File: config.mk
export PLATFORM = ihp-sg13g2
export DESIGN_NAME = noc2_mem_req_arb
export DESIGN_NICKNAME = d
export VERILOG_FILES = /design/src/rtl/noc2_mem_arb_pkg.sv /design/src/rtl/noc2_mem_req_arb_rr_pick.sv /design/src/rtl/noc2_mem_req_arb.sv
export SDC_FILE = /design/constraint.sdc
export NUM_CORES = 1
export LEC_CHECK = 0
export BUFFER_PORTS_ARGS = -buffer_cell sg13g2_buf_2
export CAP_MARGIN = 5
export CORE_UTILIZATION = 30
export DETAILED_ROUTE_END_ITERATION = 12
export GPL_ROUTABILITY_DRIVEN = 0
export PLACE_DENSITY = 0.67
export REMOVE_ABC_BUFFERS = 1
export SKIP_LAST_GASP = 1
export SYNTH_ARGS = -nofsm -noshare
export SYNTH_HDL_FRONTEND = slang
export SYNTH_SLANG_ARGS = --single-unit
File: constraint.sdc
create_clock -name clk -period 2.5 [get_ports clk]
set_clock_uncertainty 0.1 [all_clocks]
set_input_delay 0.375 -clock clk [delete_from_list [all_inputs] [get_ports clk]]
set_output_delay 0.375 -clock clk [all_outputs]
set_load 0.01 [all_outputs]
File: src/rtl/noc2_mem_arb_pkg.sv
// Shared definitions for the NoC2 memory request arbiter: FSM encoding,
// header length field geometry and default flit width.
package noc2_mem_arb_pkg;

  typedef enum logic {
    IDLE  = 1'b0,
    BURST = 1'b1
  } arb_state_e;

  localparam int LEN_W       = 8;
  localparam int LEN_LSB_DEF = 22;
  localparam int DATA_W_DEF  = 64;

endpackage

File: src/rtl/noc2_mem_req_arb_rr_pick.sv
// Combinational round-robin picker: returns the first asserted request at or
// after ptr, wrapping modulo N; idx falls back to ptr when nothing requests.
module rr_pick #(
  parameter int N = 4,
  parameter int W = 2
) (
  input  logic [N-1:0] req,
  input  logic [W-1:0] ptr,
  output logic [W-1:0] idx,
  output logic         any
);

  logic [W:0]   sum  [N];
  logic [W-1:0] cand [N];

  // Explicit compare-and-subtract keeps the wrap correct for non-power-of-two N.
  for (genvar gi = 0; gi < N; gi++) begin : g_cand
    assign sum[gi]  = {1'b0, ptr} + (W+1)'(gi);
    assign cand[gi] = (sum[gi] >= (W+1)'(N)) ? W'(sum[gi] - (W+1)'(N)) : sum[gi][W-1:0];
  end

  always_comb begin
    idx = ptr;
    any = 1'b0;
    for (int k = N - 1; k >= 0; k--) begin
      if (req[cand[k]]) begin
        idx = cand[k];
        any = 1'b1;
      end
    end
  end

endmodule

File: src/rtl/noc2_mem_req_arb.sv
// Packet-level round-robin arbiter merging NUM_SRC NoC2 val/rdy streams onto one
// memory controller input. Optional per-source packet counters: FAKE_MEM_ARB_STATS_EN.
module noc2_mem_req_arb
  import noc2_mem_arb_pkg::*;
#(
  parameter int NUM_SRC = 4,
  parameter int SRC_W   = 2,
  parameter int DATA_W  = DATA_W_DEF,
  parameter int LEN_LSB = LEN_LSB_DEF
) (
  input  logic                      clk,
  input  logic                      reset,
  input  logic [NUM_SRC*DATA_W-1:0] src_data_in,
  input  logic [NUM_SRC-1:0]        src_val_in,
  output logic [NUM_SRC-1:0]        src_rdy_out,
  output logic [DATA_W-1:0]         mc_data_out,
  output logic                      mc_val_out,
  input  logic                      mc_rdy_in,
  output logic [SRC_W-1:0]          grant_idx_out,
  output logic                      busy_out
`ifdef FAKE_MEM_ARB_STATS_EN
  ,
  output logic [NUM_SRC*32-1:0]     pkt_cnt_out
`endif
);

  arb_state_e       state_reg, state_next;
  logic [SRC_W-1:0] rr_ptr_reg, rr_ptr_next;
  logic [SRC_W-1:0] lock_idx_reg, lock_idx_next;
  logic [LEN_W-1:0] remaining_reg, remaining_next;

  logic [SRC_W-1:0] pick_idx;
  logic             pick_any;
  logic [SRC_W-1:0] selected;
  logic [SRC_W-1:0] sel_inc;
  logic             sel_val;
  logic             hs;
  logic [LEN_W-1:0] len;

  rr_pick #(
    .N (NUM_SRC),
    .W (SRC_W)
  ) u_rr_pick (
    .req (src_val_in),
    .ptr (rr_ptr_reg),
    .idx (pick_idx),
    .any (pick_any)
  );

  // While a packet is in flight the locked source owns the channel outright.
  assign selected = (state_reg == BURST) ? lock_idx_reg : pick_idx;
  assign sel_val  = (state_reg == BURST) ? src_val_in[lock_idx_reg] : pick_any;
  assign sel_inc  = (selected == SRC_W'(NUM_SRC - 1)) ? '0 : selected + 1'b1;
  assign hs       = mc_val_out & mc_rdy_in;
  assign len      = mc_data_out[LEN_LSB +: LEN_W];

  always_ff @(posedge clk) begin
    if (reset) begin
      state_reg     <= IDLE;
      rr_ptr_reg    <= '0;
      lock_idx_reg  <= '0;
      remaining_reg <= '0;
    end else begin
      state_reg     <= state_next;
      rr_ptr_reg    <= rr_ptr_next;
      lock_idx_reg  <= lock_idx_next;
      remaining_reg <= remaining_next;
    end
  end

  always_comb begin
    state_next     = state_reg;
    rr_ptr_next    = rr_ptr_reg;
    lock_idx_next  = lock_idx_reg;
    remaining_next = remaining_reg;
    if (hs) begin
      case (state_reg)
        IDLE: begin
          if (len == '0) begin
            rr_ptr_next = sel_inc;
          end else begin
            state_next     = BURST;
            lock_idx_next  = selected;
            remaining_next = len;
          end
        end
        BURST: begin
          if (remaining_reg != '0) begin
            remaining_next = remaining_reg - 1'b1;
          end
          if (remaining_reg <= LEN_W'(1)) begin
            state_next  = IDLE;
            rr_ptr_next = sel_inc;
          end
        end
        default: state_next = IDLE;
      endcase
    end
  end

  always_comb begin
    mc_data_out   = src_data_in[selected*DATA_W +: DATA_W];
    mc_val_out    = sel_val & ~reset;
    grant_idx_out = reset ? '0 : selected;
    busy_out      = (state_reg == BURST) & ~reset;
    src_rdy_out   = '0;
    if (!reset && mc_rdy_in) begin
      src_rdy_out[selected] = 1'b1;
    end
  end

`ifdef FAKE_MEM_ARB_STATS_EN
  logic pkt_done;

  // A packet completes on a zero-length header or on the final payload flit.
  assign pkt_done = hs & (((state_reg == IDLE) & (len == '0)) |
                          ((state_reg == BURST) & (remaining_reg == LEN_W'(1))));

  for (genvar gi = 0; gi < NUM_SRC; gi++) begin : g_cnt
    logic [31:0] cnt_reg;
    always_ff @(posedge clk) begin
      if (reset) begin
        cnt_reg <= '0;
      end else if (pkt_done && (selected == SRC_W'(gi))) begin
        cnt_reg <= cnt_reg + 32'd1;
      end
    end
    assign pkt_cnt_out[gi*32 +: 32] = cnt_reg;
  end
`endif

endmodule

==> reports/metrics.csv, run 1 <==
metric,value,unit
syn_area_per_cell,19.3,sq um
grt total ovfl,0,
"Power, Total",1.18,mW
worst skew pair latency,0.18,ns
Die W,162,um
antenna violations before repair,0,
cell count after synthesis,249,
DR vias,3555,
Synth Register Bits,13,
largest net degree at the start of global routing,9,
Post-DP HPWL,20400,um
clock root cell,buf_4,
# port buffers,334,
initial DRC count,197,
Final Hold Violating Endpoints,0,
post-layout util,50.6,%
All-Layer GR Usage,10.8,%
kind of critical path,reg2out,
Layout Cells excl Fill,609,
mean number of vias per cell,5.84,
CP endpoint kind,primary output,
number of global-route vias before repair,3867,
final critical-path share of the clock period,89.3,%
relative slew slack,86.3,%
synth top area cells,"mux4_1, dfrbpq_1, buf_4",
Critical Path RT,2.03,ns
Sum Neg Setup Slack,0,ns
I/O pin count,335,
Worst EP arrival,1.76,ns
n_taps,0,
placed insts,605,
number of remaining DRC errors,0,
starting density of the core,30.6,%
NumNets Final,873,
sequential share of the synthesized area,13.2,%
Die Y,162,um
RSZ-0062 raised after global routing,no,
Final Worst Setup Slack,0.267,ns
# rows,33,
"Cell Area, Synth",4820,sq um
Post CTS Setup Buffer Count,0,
ANT nets after route,0,
Min-Delay Path Class,reg2reg,
Fmax achieved,448,MHz
DR WL/cell,36.6,um
peak supply drop,0.00344,V
share of the synthesized area in the top cell type,50.6,%
max reg flops,8,
status,"finished, final reports clean",
total wire length,22300,um
CTS resizes,0,
"CTS clk-pin slew, worst paths",0.05,ns
Synth warnings,1,
Num Clock Sinks,13,
TritonCTS buffer count,3,
Leakage,541,nW
Post-CTS Hold Fix Bufs,0,
worst-path fanout max,8,
pre-CTS setup slack,0.261,ns
Final setup violation count,0,
max-fanout violation count,0,
share of layout cells above drive strength 1,58.3,%
maximum root-to-sink buffer count,2,
detailed-router iteration count before antenna repair,4,
PD cells,149,nW/um^2
Yosys cell types,34,
Tmin final,2.23,ns
Core Footprint,15700,sq um
Worst Tran Pin Value,0.344,ns
MaxCap Viol Count,0,
H-tree lvl count,1,
Startpoint Class,flip-flop,
Slew Limit Fails,0,
leading area contributor after synthesis,mux4_1,
CTS tree,built,
Die ar.,26200,sq um
Layout area overhead,65.3,%
first-pass GRT wire length,31100,um
ANT cells,0,
[worst paths after layout]
kind | slack, ns | startpoint | cells after the start | end
setup / recovery | 0.27 | state_reg$_SDFFE_PP0P_ | 9 | mc_data_out[10]
hold / removal | 0.23 | remaining_reg[7]$_SDFFE_PP0P_ | 2 | remaining_reg[7]$_SDFFE_PP0P_
setup reg to reg | 0.68 | state_reg$_SDFFE_PP0P_ | 10 | remaining_reg[1]$_SDFFE_PP0P_
hold reg to reg | 0.23 | remaining_reg[7]$_SDFFE_PP0P_ | 2 | remaining_reg[7]$_SDFFE_PP0P_
[where the power goes]
group / internal (mW) / switching, mW / total (mW)
Combinational: 0.457 / 0.314 / 0.771
Clock: 0.0456 / 0.0471 / 0.0931
Sequential: 0.306 / 0.0125 / 0.319
[cells in the mapped netlist, drive strengths merged]
cell,instances
or4,1
mux4,64
dfrbpq,13
or2,1
a22oi,4
nand3b,1
a221oi,3
and2,10
inv,9
nor2b,5
a21oi,12
a21o,1
or3,1
nand2b,4
o21ai,13
tiehi,1
nor3,8
buf,26
mux2,8
nand2,21
xnor2,1
and3,3
nor2,13
nor4,12
nand3,14
[worst max-delay path: stages (launching register included)]
cell and delay [ns]:
dfrbpq_1 0.18, buf_1 0.14, inv_1 0.17, o21ai_1 0.07, o21ai_1 0.15, buf_8 0.12
buf_4 0.13, buf_2 0.21, mux4_1 0.30, buf_2 0.10
[layout by cell type (no fill, tap or decap), types with 3 or more instances in the layout]
cell,instances
nand2b_1,4
o21ai_1,13
and3_1,3
buf_1,26
nand2_1,20
and2_1,10
buf_2,340
inv_1,10
nor3_1,8
a22oi_1,4
mux2_2,3
nor2b_1,4
nand3_1,14
buf_4,6
dfrbpq_1,13
nor4_1,11
mux2_1,5
nor2_1,12
tiehi,13
a21oi_1,11
mux4_1,64
a221oi_1,3
[through the flow]
stage | cell area [sq um] | hold slack, ns
5_1_grt | 7960 | 0.262
3_3_place_gp | 7910 | 0.206
6_report | 7960 | 0.227
2_1_floorplan | 4570 | 0.190
4_1_cts | 7960 | 0.228
3_5_place_dp | 7910 | 0.214
[layout make-up]
cell class | count | area (sq um)
Clock buffer | 3 | 43.5
Sequential cell | 13 | 637
Multi-Input combinational cell | 200 | 3790
Clock inverter | 1 | 5.44
Inverter | 9 | 49.0
Timing Repair Buffer | 370 | 3340
Tie cell | 13 | 94.3
Fill cell | 938 | 7780
[kinds of logic (layout without fill, tap and decap cells)]
group / count (synthesis) / after routing / share of synthesized area (%)
mux: 72 / 72 / 53.7
flops: 13 / 13 / 13.2
other cells: 1 / 13 / 0.151
buf+inv: 35 / 383 / 7.87
compound gates: 33 / 33 / 6.89
simple gates: 94 / 94 / 17.8
xor+xnor: 1 / 1 / 0.301
[routing by layer]
layer	routed length [um]	GRT usage (%)
Metal2	11700	26.6
Metal3	10000	17.7
Metal4	606	0
Metal5	0	0
Power figures use the tool's default switching activity.
==> run 2, diff against run 1 <==
--- a/config.mk
+++ b/config.mk
@@ -10,9 +10,10 @@
 export CORE_UTILIZATION = 30
 export DETAILED_ROUTE_END_ITERATION = 12
 export GPL_ROUTABILITY_DRIVEN = 0
-export PLACE_DENSITY = 0.67
+export PLACE_DENSITY = 0.68
 export REMOVE_ABC_BUFFERS = 1
 export SKIP_LAST_GASP = 1
 export SYNTH_ARGS = -nofsm -noshare
 export SYNTH_HDL_FRONTEND = slang
+export SYNTH_HIERARCHICAL = 1
 export SYNTH_SLANG_ARGS = --single-unit
==> run 2 against run 1 <==
Compared with the run above: clock power is 3.4% higher; routed wire length increased by 14%; critical path type is now in2out; critical path depth grew 1; die area decreased by 1.6%; flip-flop and latch count unchanged.
==> reports/metrics.csv, run 2 <==
metric,value,unit,change
ANT nets after route,0,,unchanged
Worst R2R Path Depth,10,,unchanged
Crit Reg-Reg Endpoint,rr_ptr_reg[0]$_SDFFE_PP0P_,,was remaining_reg[1]$_SDFFE_PP0P_
clock root cell,buf_4,,unchanged
largest net degree at the start of global routing,9,,unchanged
largest stage delay on the critical path,0.28,ns,was 0.30 ns
"Cell Area, Synth",4720,sq um,was 4820 sq um
# port buffers,334,,unchanged
I/O pin count,335,,unchanged
Crit path buffers/inverters,5,,was 6
Post-synth top flop,dfrbpq_1,,unchanged
Startpoint Class,primary input,,was flip-flop
status,"finished, final reports clean",,unchanged
pre-CTS setup slack,-0.0599,ns,was 0.261 ns
Final Hold Violating Endpoints,0,,unchanged
Final setup violation count,0,,unchanged
Filler cells,907,,was 938
"most common cell after layout, fill and taps aside",buf_2,,unchanged
relative slew slack,85.1,%,was 86.3%
"count leader, synth",mux4_1,,unchanged
CTS resizes,2,,was 0
ANT cells,0,,unchanged
cell count after synthesis,242,,was 249
Synth Register Bits,13,,unchanged
NumNets Final,862,,was 873
RSZ-0062 raised after global routing,no,,unchanged
Synth warnings,4,,was 1
H-tree lvl count,1,,unchanged
share of the synthesized area in the top cell type,51.7,%,was 50.6%
Layout area overhead,68.7,%,was 65.3%
peak supply drop,0.00231,V,was 0.00344 V
Leakage,499,nW,was 541 nW
Core Footprint,15100,sq um,was 15700 sq um
MaxCap Viol Count,0,,unchanged
"Power, Total",1.17,mW,was 1.18 mW
Die Y,160,um,was 162 um
Yosys cell types,29,,was 34
worst skew pair latency,0.18,ns,about the same
Tmin final,2.38,ns,was 2.23 ns
max-fanout violation count,0,,unchanged
synth top area cells,"mux4_1, dfrbpq_1, mux2_1",,"was mux4_1, dfrbpq_1, buf_4"
area occupied by multi-input gates,3820,sq um,was 3790 sq um
worst hold path depth,2,,unchanged
"commonest cells after routing, fill and taps aside","buf_2, mux4_1, buf_1",,unchanged
Synth top cells by count,"mux4_1, o21ai_1, mux2_1",,"was mux4_1, nand2_1, nand3_1"
DR vias,3687,,was 3555
first-pass GRT wire length,34600,um,was 31100 um
Slew Limit Fails,0,,unchanged
FF-to-FF Start,rr_ptr_reg[1]$_SDFFE_PP0P_,,was state_reg$_SDFFE_PP0P_
worst-path fanout max,8,,unchanged
CP endpoint kind,primary output,,unchanged
maximum root-to-sink buffer count,2,,unchanged
storage element area,637,sq um,unchanged
Die W,160,um,was 162 um
max reg flops,8,,unchanged
kind of critical path,in2out,,was reg2out
Worst EP arrival,1.90,ns,was 1.76 ns
leading area contributor after synthesis,mux4_1,,unchanged
CP top delay family,buffers and inverters,,unchanged
number of remaining DRC errors,0,,unchanged
detailed-router iteration count before antenna repair,4,,unchanged
initial DRC count,190,,was 197
share of layout cells above drive strength 1,58.4,%,was 58.3%
Post CTS Setup Buffer Count,0,,unchanged
Min-Delay Path Class,reg2reg,,unchanged
Final Worst Setup Slack,0.125,ns,was 0.267 ns
DR WL/cell,42.5,um,was 36.6 um
n_taps,0,,unchanged
min-delay src,remaining_reg[4]$_SDFFE_PP0P_,,was remaining_reg[7]$_SDFFE_PP0P_
"CTS clk-pin slew, worst paths",0.05,ns,about the same
# rows,32,,was 33
total wire length,25400,um,was 22300 um
Post-DP HPWL,23200,um,was 20400 um
Hold EP,remaining_reg[4]$_SDFFE_PP0P_,,was remaining_reg[7]$_SDFFE_PP0P_
syn_area_per_cell,19.5,sq um,was 19.3 sq um
Worst Tran Pin Value,0.374,ns,was 0.344 ns
CTS tree,built,,unchanged
crit path cell chain,"buf_2, nor2b_1, or2_1, a221oi_1, mux2_2, buf_8, buf_2, buf_2, mux4_1, buf_2",,"was buf_1, inv_1, o21ai_1, o21ai_1, buf_8, buf_4, buf_2, mux4_1, buf_2"
Post-CTS Hold Fix Bufs,0,,unchanged
All-Layer GR Usage,12.7,%,was 10.8%
Die ar.,25700,sq um,was 26200 sq um
most frequent CP cell,buf_2,,
Fmax achieved,421,MHz,was 448 MHz
PD cells,147,nW/um^2,was 149 nW/um^2
Critical Path RT,2.03,ns,about the same
mean number of vias per cell,6.17,,was 5.84
TritonCTS buffer count,3,,unchanged
CP max stage cell,mux4_1,,unchanged
final critical-path share of the clock period,95.0,%,was 89.3%
grt total ovfl,0,,unchanged
antenna violations before repair,0,,unchanged
starting density of the core,31.3,%,was 30.6%
number of global-route vias before repair,3969,,was 3867
sequential share of the synthesized area,13.5,%,was 13.2%
Num Clock Sinks,13,,unchanged
R2R setup slack,0.33,ns,was 0.68 ns
==> run 2: cell types whose count changed in the layout (fill, tap and decap cells not counted), moves of 4 or more <==
cell	delta
buf_1	-5
and2_1	-7
a21oi_1	-5
a22oi_1	-4
nor4_1	-6
nand3_1	-5
nand2_1	-6
mux2_1	+10
or2_1	+7
o21ai_1	+6
nor2b_1	+4
==> run 2: report_power, final <==
part           internal (mW)  total [mW]  switching, mW
clock                 0.0457      0.0963         0.0503
sequential             0.305       0.318         0.0131
combinational          0.451       0.757          0.306
==> run 2: metrics by stage <==
| stage | std cells | setup TNS [ns] | utilization [%] | hold slack (ns) | area (sq um) |
|---|---|---|---|---|---|
| finish | 598 | 0 | 52.7 | 0.212 | 7960 |
| global route | 598 | 0 | 52.7 | 0.230 | 7960 |
| CTS | 598 | 0 | 52.7 | 0.218 | 7960 |
| detailed placement | 594 | -0.708 | 52.4 | 0.205 | 7900 |
| global placement | 594 | -0.0970 | 52.4 | 0.199 | 7900 |
| floorplan | 229 | -91.75 | - | 0.180 | 4590 |
==> run 2: how the worst max path moves through the flow <==
| stage | start | to | slack (ns) | cells past startpoint |
|---|---|---|---|---|
| finish | src_val_in[0] | mc_data_out[16] | 0.12 | 10 |
| global route | src_val_in[2] | mc_data_out[16] | 0.03 | 10 |
| CTS | src_val_in[0] | mc_data_out[53] | 0.0006 | 9 |
| detailed placement | src_val_in[0] | mc_data_out[8] | -0.06 | 9 |
| global placement | src_val_in[0] | mc_data_out[42] | -0.01 | 9 |
| floorplan | src_val_in[2] | rr_ptr_reg[0]$_SDFFE_PP0P_ | -1.55 | 9 |
==> run 2: logic make-up (layout without fill, tap and decap cells) <==
family,Yosys count,in the layout,share of synthesized area (%)
and+or+nand+nor,84,84,16.2
AOI/OAI and AO/OA,31,31,6.54
buffers and inverters,32,376,5.46
DFF,13,13,13.5
other,1,13,0.154
xor gates and xnor gates,1,1,0.308
muxes,80,80,57.8
==> run 2: final cells by class <==
class	count	area share, %
Clock inverter	1	0.0684
Inverter	7	0.479
Timing Repair Buffer	365	41.7
Tie cell	13	1.19
Clock buffer	3	0.547
Multi-Input combinational cell	196	48.0
Sequential cell	13	8.00
==> run 2: worst reg2reg max path, stage by stage, from the launching register on <==
cell	delay [ns]
dfrbpq_1	0.25
nand2b_1	0.11
o21ai_1	0.05
a221oi_1	0.17
mux2_2	0.24
buf_8	0.12
mux2_1	0.17
or4_1	0.21
a21o_1	0.14
a221oi_1	0.28
mux2_1	0.22
==> run 2: routing by layer <==
metal | global-route usage, % | vias up | routed length (um)
Metal5 | 0 | - | 32
Metal4 | 0.738 | 8 | 1170
Metal3 | 20.8 | 140 | 11800
Metal2 | 30.2 | 1778 | 12400
Metal1 | - | 1761 | -
==> run 3, diff against run 2 <==
--- a/config.mk
+++ b/config.mk
@@ -7,10 +7,12 @@
 export LEC_CHECK = 0
 export BUFFER_PORTS_ARGS = -buffer_cell sg13g2_buf_2
 export CAP_MARGIN = 5
-export CORE_UTILIZATION = 30
+export CELL_PAD_IN_SITES_DETAIL_PLACEMENT = 1
+export CELL_PAD_IN_SITES_GLOBAL_PLACEMENT = 2
+export CORE_UTILIZATION = 22
 export DETAILED_ROUTE_END_ITERATION = 12
 export GPL_ROUTABILITY_DRIVEN = 0
-export PLACE_DENSITY = 0.68
+export PLACE_DENSITY = 0.9
 export REMOVE_ABC_BUFFERS = 1
 export SKIP_LAST_GASP = 1
 export SYNTH_ARGS = -nofsm -noshare
==> run 3 against run 2 <==
Compared with the run above: total power increased by 4.4%; global-route usage down 2.7 points; combinational power about the same; clock power rose by 50%; hold slack better by 0.0081 ns; utilization decreased by 15 points; sequential share of layout area about the same; critical path type unchanged; largest power group unchanged; highest routed layer is now Metal4.
==> reports/metrics.csv, run 3 (same netlist as run 2, synthesis figures left out) <==
metric,value,unit,change
Fmax achieved,416,MHz,was 421 MHz
largest net degree at the start of global routing,9,,unchanged
ANT nets after route,0,,unchanged
grt total ovfl,0,,unchanged
Die ar.,32900,sq um,was 25700 sq um
PD cells,153,nW/um^2,was 147 nW/um^2
"commonest cells after routing, fill and taps aside","buf_2, mux4_1, buf_1",,unchanged
Final Hold Violating Endpoints,0,,unchanged
initial DRC count,202,,was 190
Worst EP arrival,1.93,ns,was 1.90 ns
max-fanout violation count,0,,unchanged
# port buffers,334,,unchanged
maximum root-to-sink buffer count,2,,unchanged
Die W,181,um,was 160 um
Min-Delay Path Class,reg2reg,,unchanged
Post CTS Setup Buffer Count,0,,unchanged
Final setup violation count,0,,unchanged
starting density of the core,22.5,%,was 31.3%
Core Footprint,21000,sq um,was 15100 sq um
Worst R2R Path Depth,10,,unchanged
"CTS clk-pin slew, worst paths",0.03,ns,was 0.05 ns
design area,7980,sq um,was 7960 sq um
peak supply drop,0.00128,V,was 0.00231 V
CP endpoint kind,primary output,,unchanged
Die Y,181,um,was 160 um
Num Clock Sinks,13,,unchanged
Critical Path RT,2.03,ns,about the same
pre-CTS setup slack,0.0597,ns,was -0.0599 ns
number of global-route vias before repair,4066,,was 3969
max reg flops,8,,unchanged
R2R setup slack,0.35,ns,was 0.33 ns
placed insts,595,,was 594
n_taps,0,,unchanged
MaxCap Viol Count,0,,unchanged
# rows,38,,was 32
"most common cell after layout, fill and taps aside",buf_2,,unchanged
number of remaining DRC errors,0,,unchanged
mean number of vias per cell,5.84,,was 6.17
total wire length,25400,um,about the same
DP Area,7890,sq um,was 7900 sq um
Leakage,801,nW,was 499 nW
H-tree lvl count,1,,unchanged
worst-path fanout max,8,,unchanged
Worst Tran Pin Value,0.387,ns,was 0.374 ns
ANT cells,0,,unchanged
RSZ-0062 raised after global routing,no,,unchanged
Filler cells,1578,,was 907
All-Layer GR Usage,9.92,%,was 12.7%
Slew Limit Fails,0,,unchanged
Post-CTS Hold Fix Bufs,0,,unchanged
first-pass GRT wire length,35200,um,was 34600 um
status,"finished, final reports clean",,unchanged
worst hold path depth,2,,unchanged
Startpoint Class,primary input,,unchanged
"Power, Total",1.22,mW,was 1.17 mW
kind of critical path,in2out,,unchanged
CTS tree,built,,unchanged
detailed-router iteration count before antenna repair,4,,unchanged
relative slew slack,84.6,%,was 85.1%
share of layout cells above drive strength 1,58.3,%,was 58.4%
Final Worst Setup Slack,0.0941,ns,was 0.125 ns
NumNets Final,863,,was 862
Layout Cells excl Fill,599,,was 598
Post-DP HPWL,23300,um,was 23200 um
final critical-path share of the clock period,96.2,%,was 95.0%
DR WL/cell,42.3,um,was 42.5 um
Tmin final,2.41,ns,was 2.38 ns
antenna violations before repair,0,,unchanged
Layout area overhead,69.0,%,was 68.7%
CTS resizes,0,,was 2
DR vias,3498,,was 3687
worst skew pair latency,0.13,ns,was 0.18 ns
TritonCTS buffer count,3,,unchanged
clock root cell,buf_8,,was buf_4
I/O pin count,335,,unchanged
-- run 3: final timing paths --
kind                                  from                       endpoint
min          remaining_reg[6]$_SDFFE_PP0P_  remaining_reg[6]$_SDFFE_PP0P_
min reg2reg  remaining_reg[6]$_SDFFE_PP0P_  remaining_reg[6]$_SDFFE_PP0P_
max reg2reg     rr_ptr_reg[1]$_SDFFE_PP0P_     rr_ptr_reg[0]$_SDFFE_PP0P_
max                          src_val_in[0]                mc_data_out[48]
-- run 3: per-stage QoR --
step	hold WS [ns]	utilization (%)	setup TNS [ns]
after CTS	0.228	38.0	0
final	0.220	38.1	0
after detailed placement	0.218	37.6	0
after floorplan	0.180	-	-91.75
after global routing	0.252	38.1	0
after global placement	0.197	37.6	0
-- run 3: layout make-up --
cell class | count | area (sq um) | share of cell area (%)
flip-flops and latches | 13 | 637 | 7.98
inverters | 7 | 38.1 | 0.478
multi-input cells | 196 | 3820 | 47.9
tie cells | 13 | 94.3 | 1.18
repair buffers | 366 | 3310 | 41.5
clock inverters | 1 | 5.44 | 0.0682
clock buffers | 3 | 70.8 | 0.887
-- run 3: metal layers --
metal   global-route usage [%]  wire, um  vias to the layer above
Metal1                       -         -                     1769
Metal2                    23.6     12900                     1674
Metal5                       0         0                        -
Metal4                   0.150       281                        0
Metal3                    16.7     12100                       55
-- run 3: report_power, final --
| group | switching (mW) | internal, mW |
|---|---|---|
| logic | 0.311 | 0.448 |
| registers | 0.0131 | 0.307 |
| clock network | 0.0531 | 0.0898 |
-- run 3: critical path: stages --
cell	delay, ns
buf_2	0.08
nor2b_1	0.08
or2_1	0.11
a221oi_1	0.18
mux2_1	0.20
buf_8	0.11
buf_2	0.17
buf_2	0.22
mux4_1	0.29
buf_2	0.10
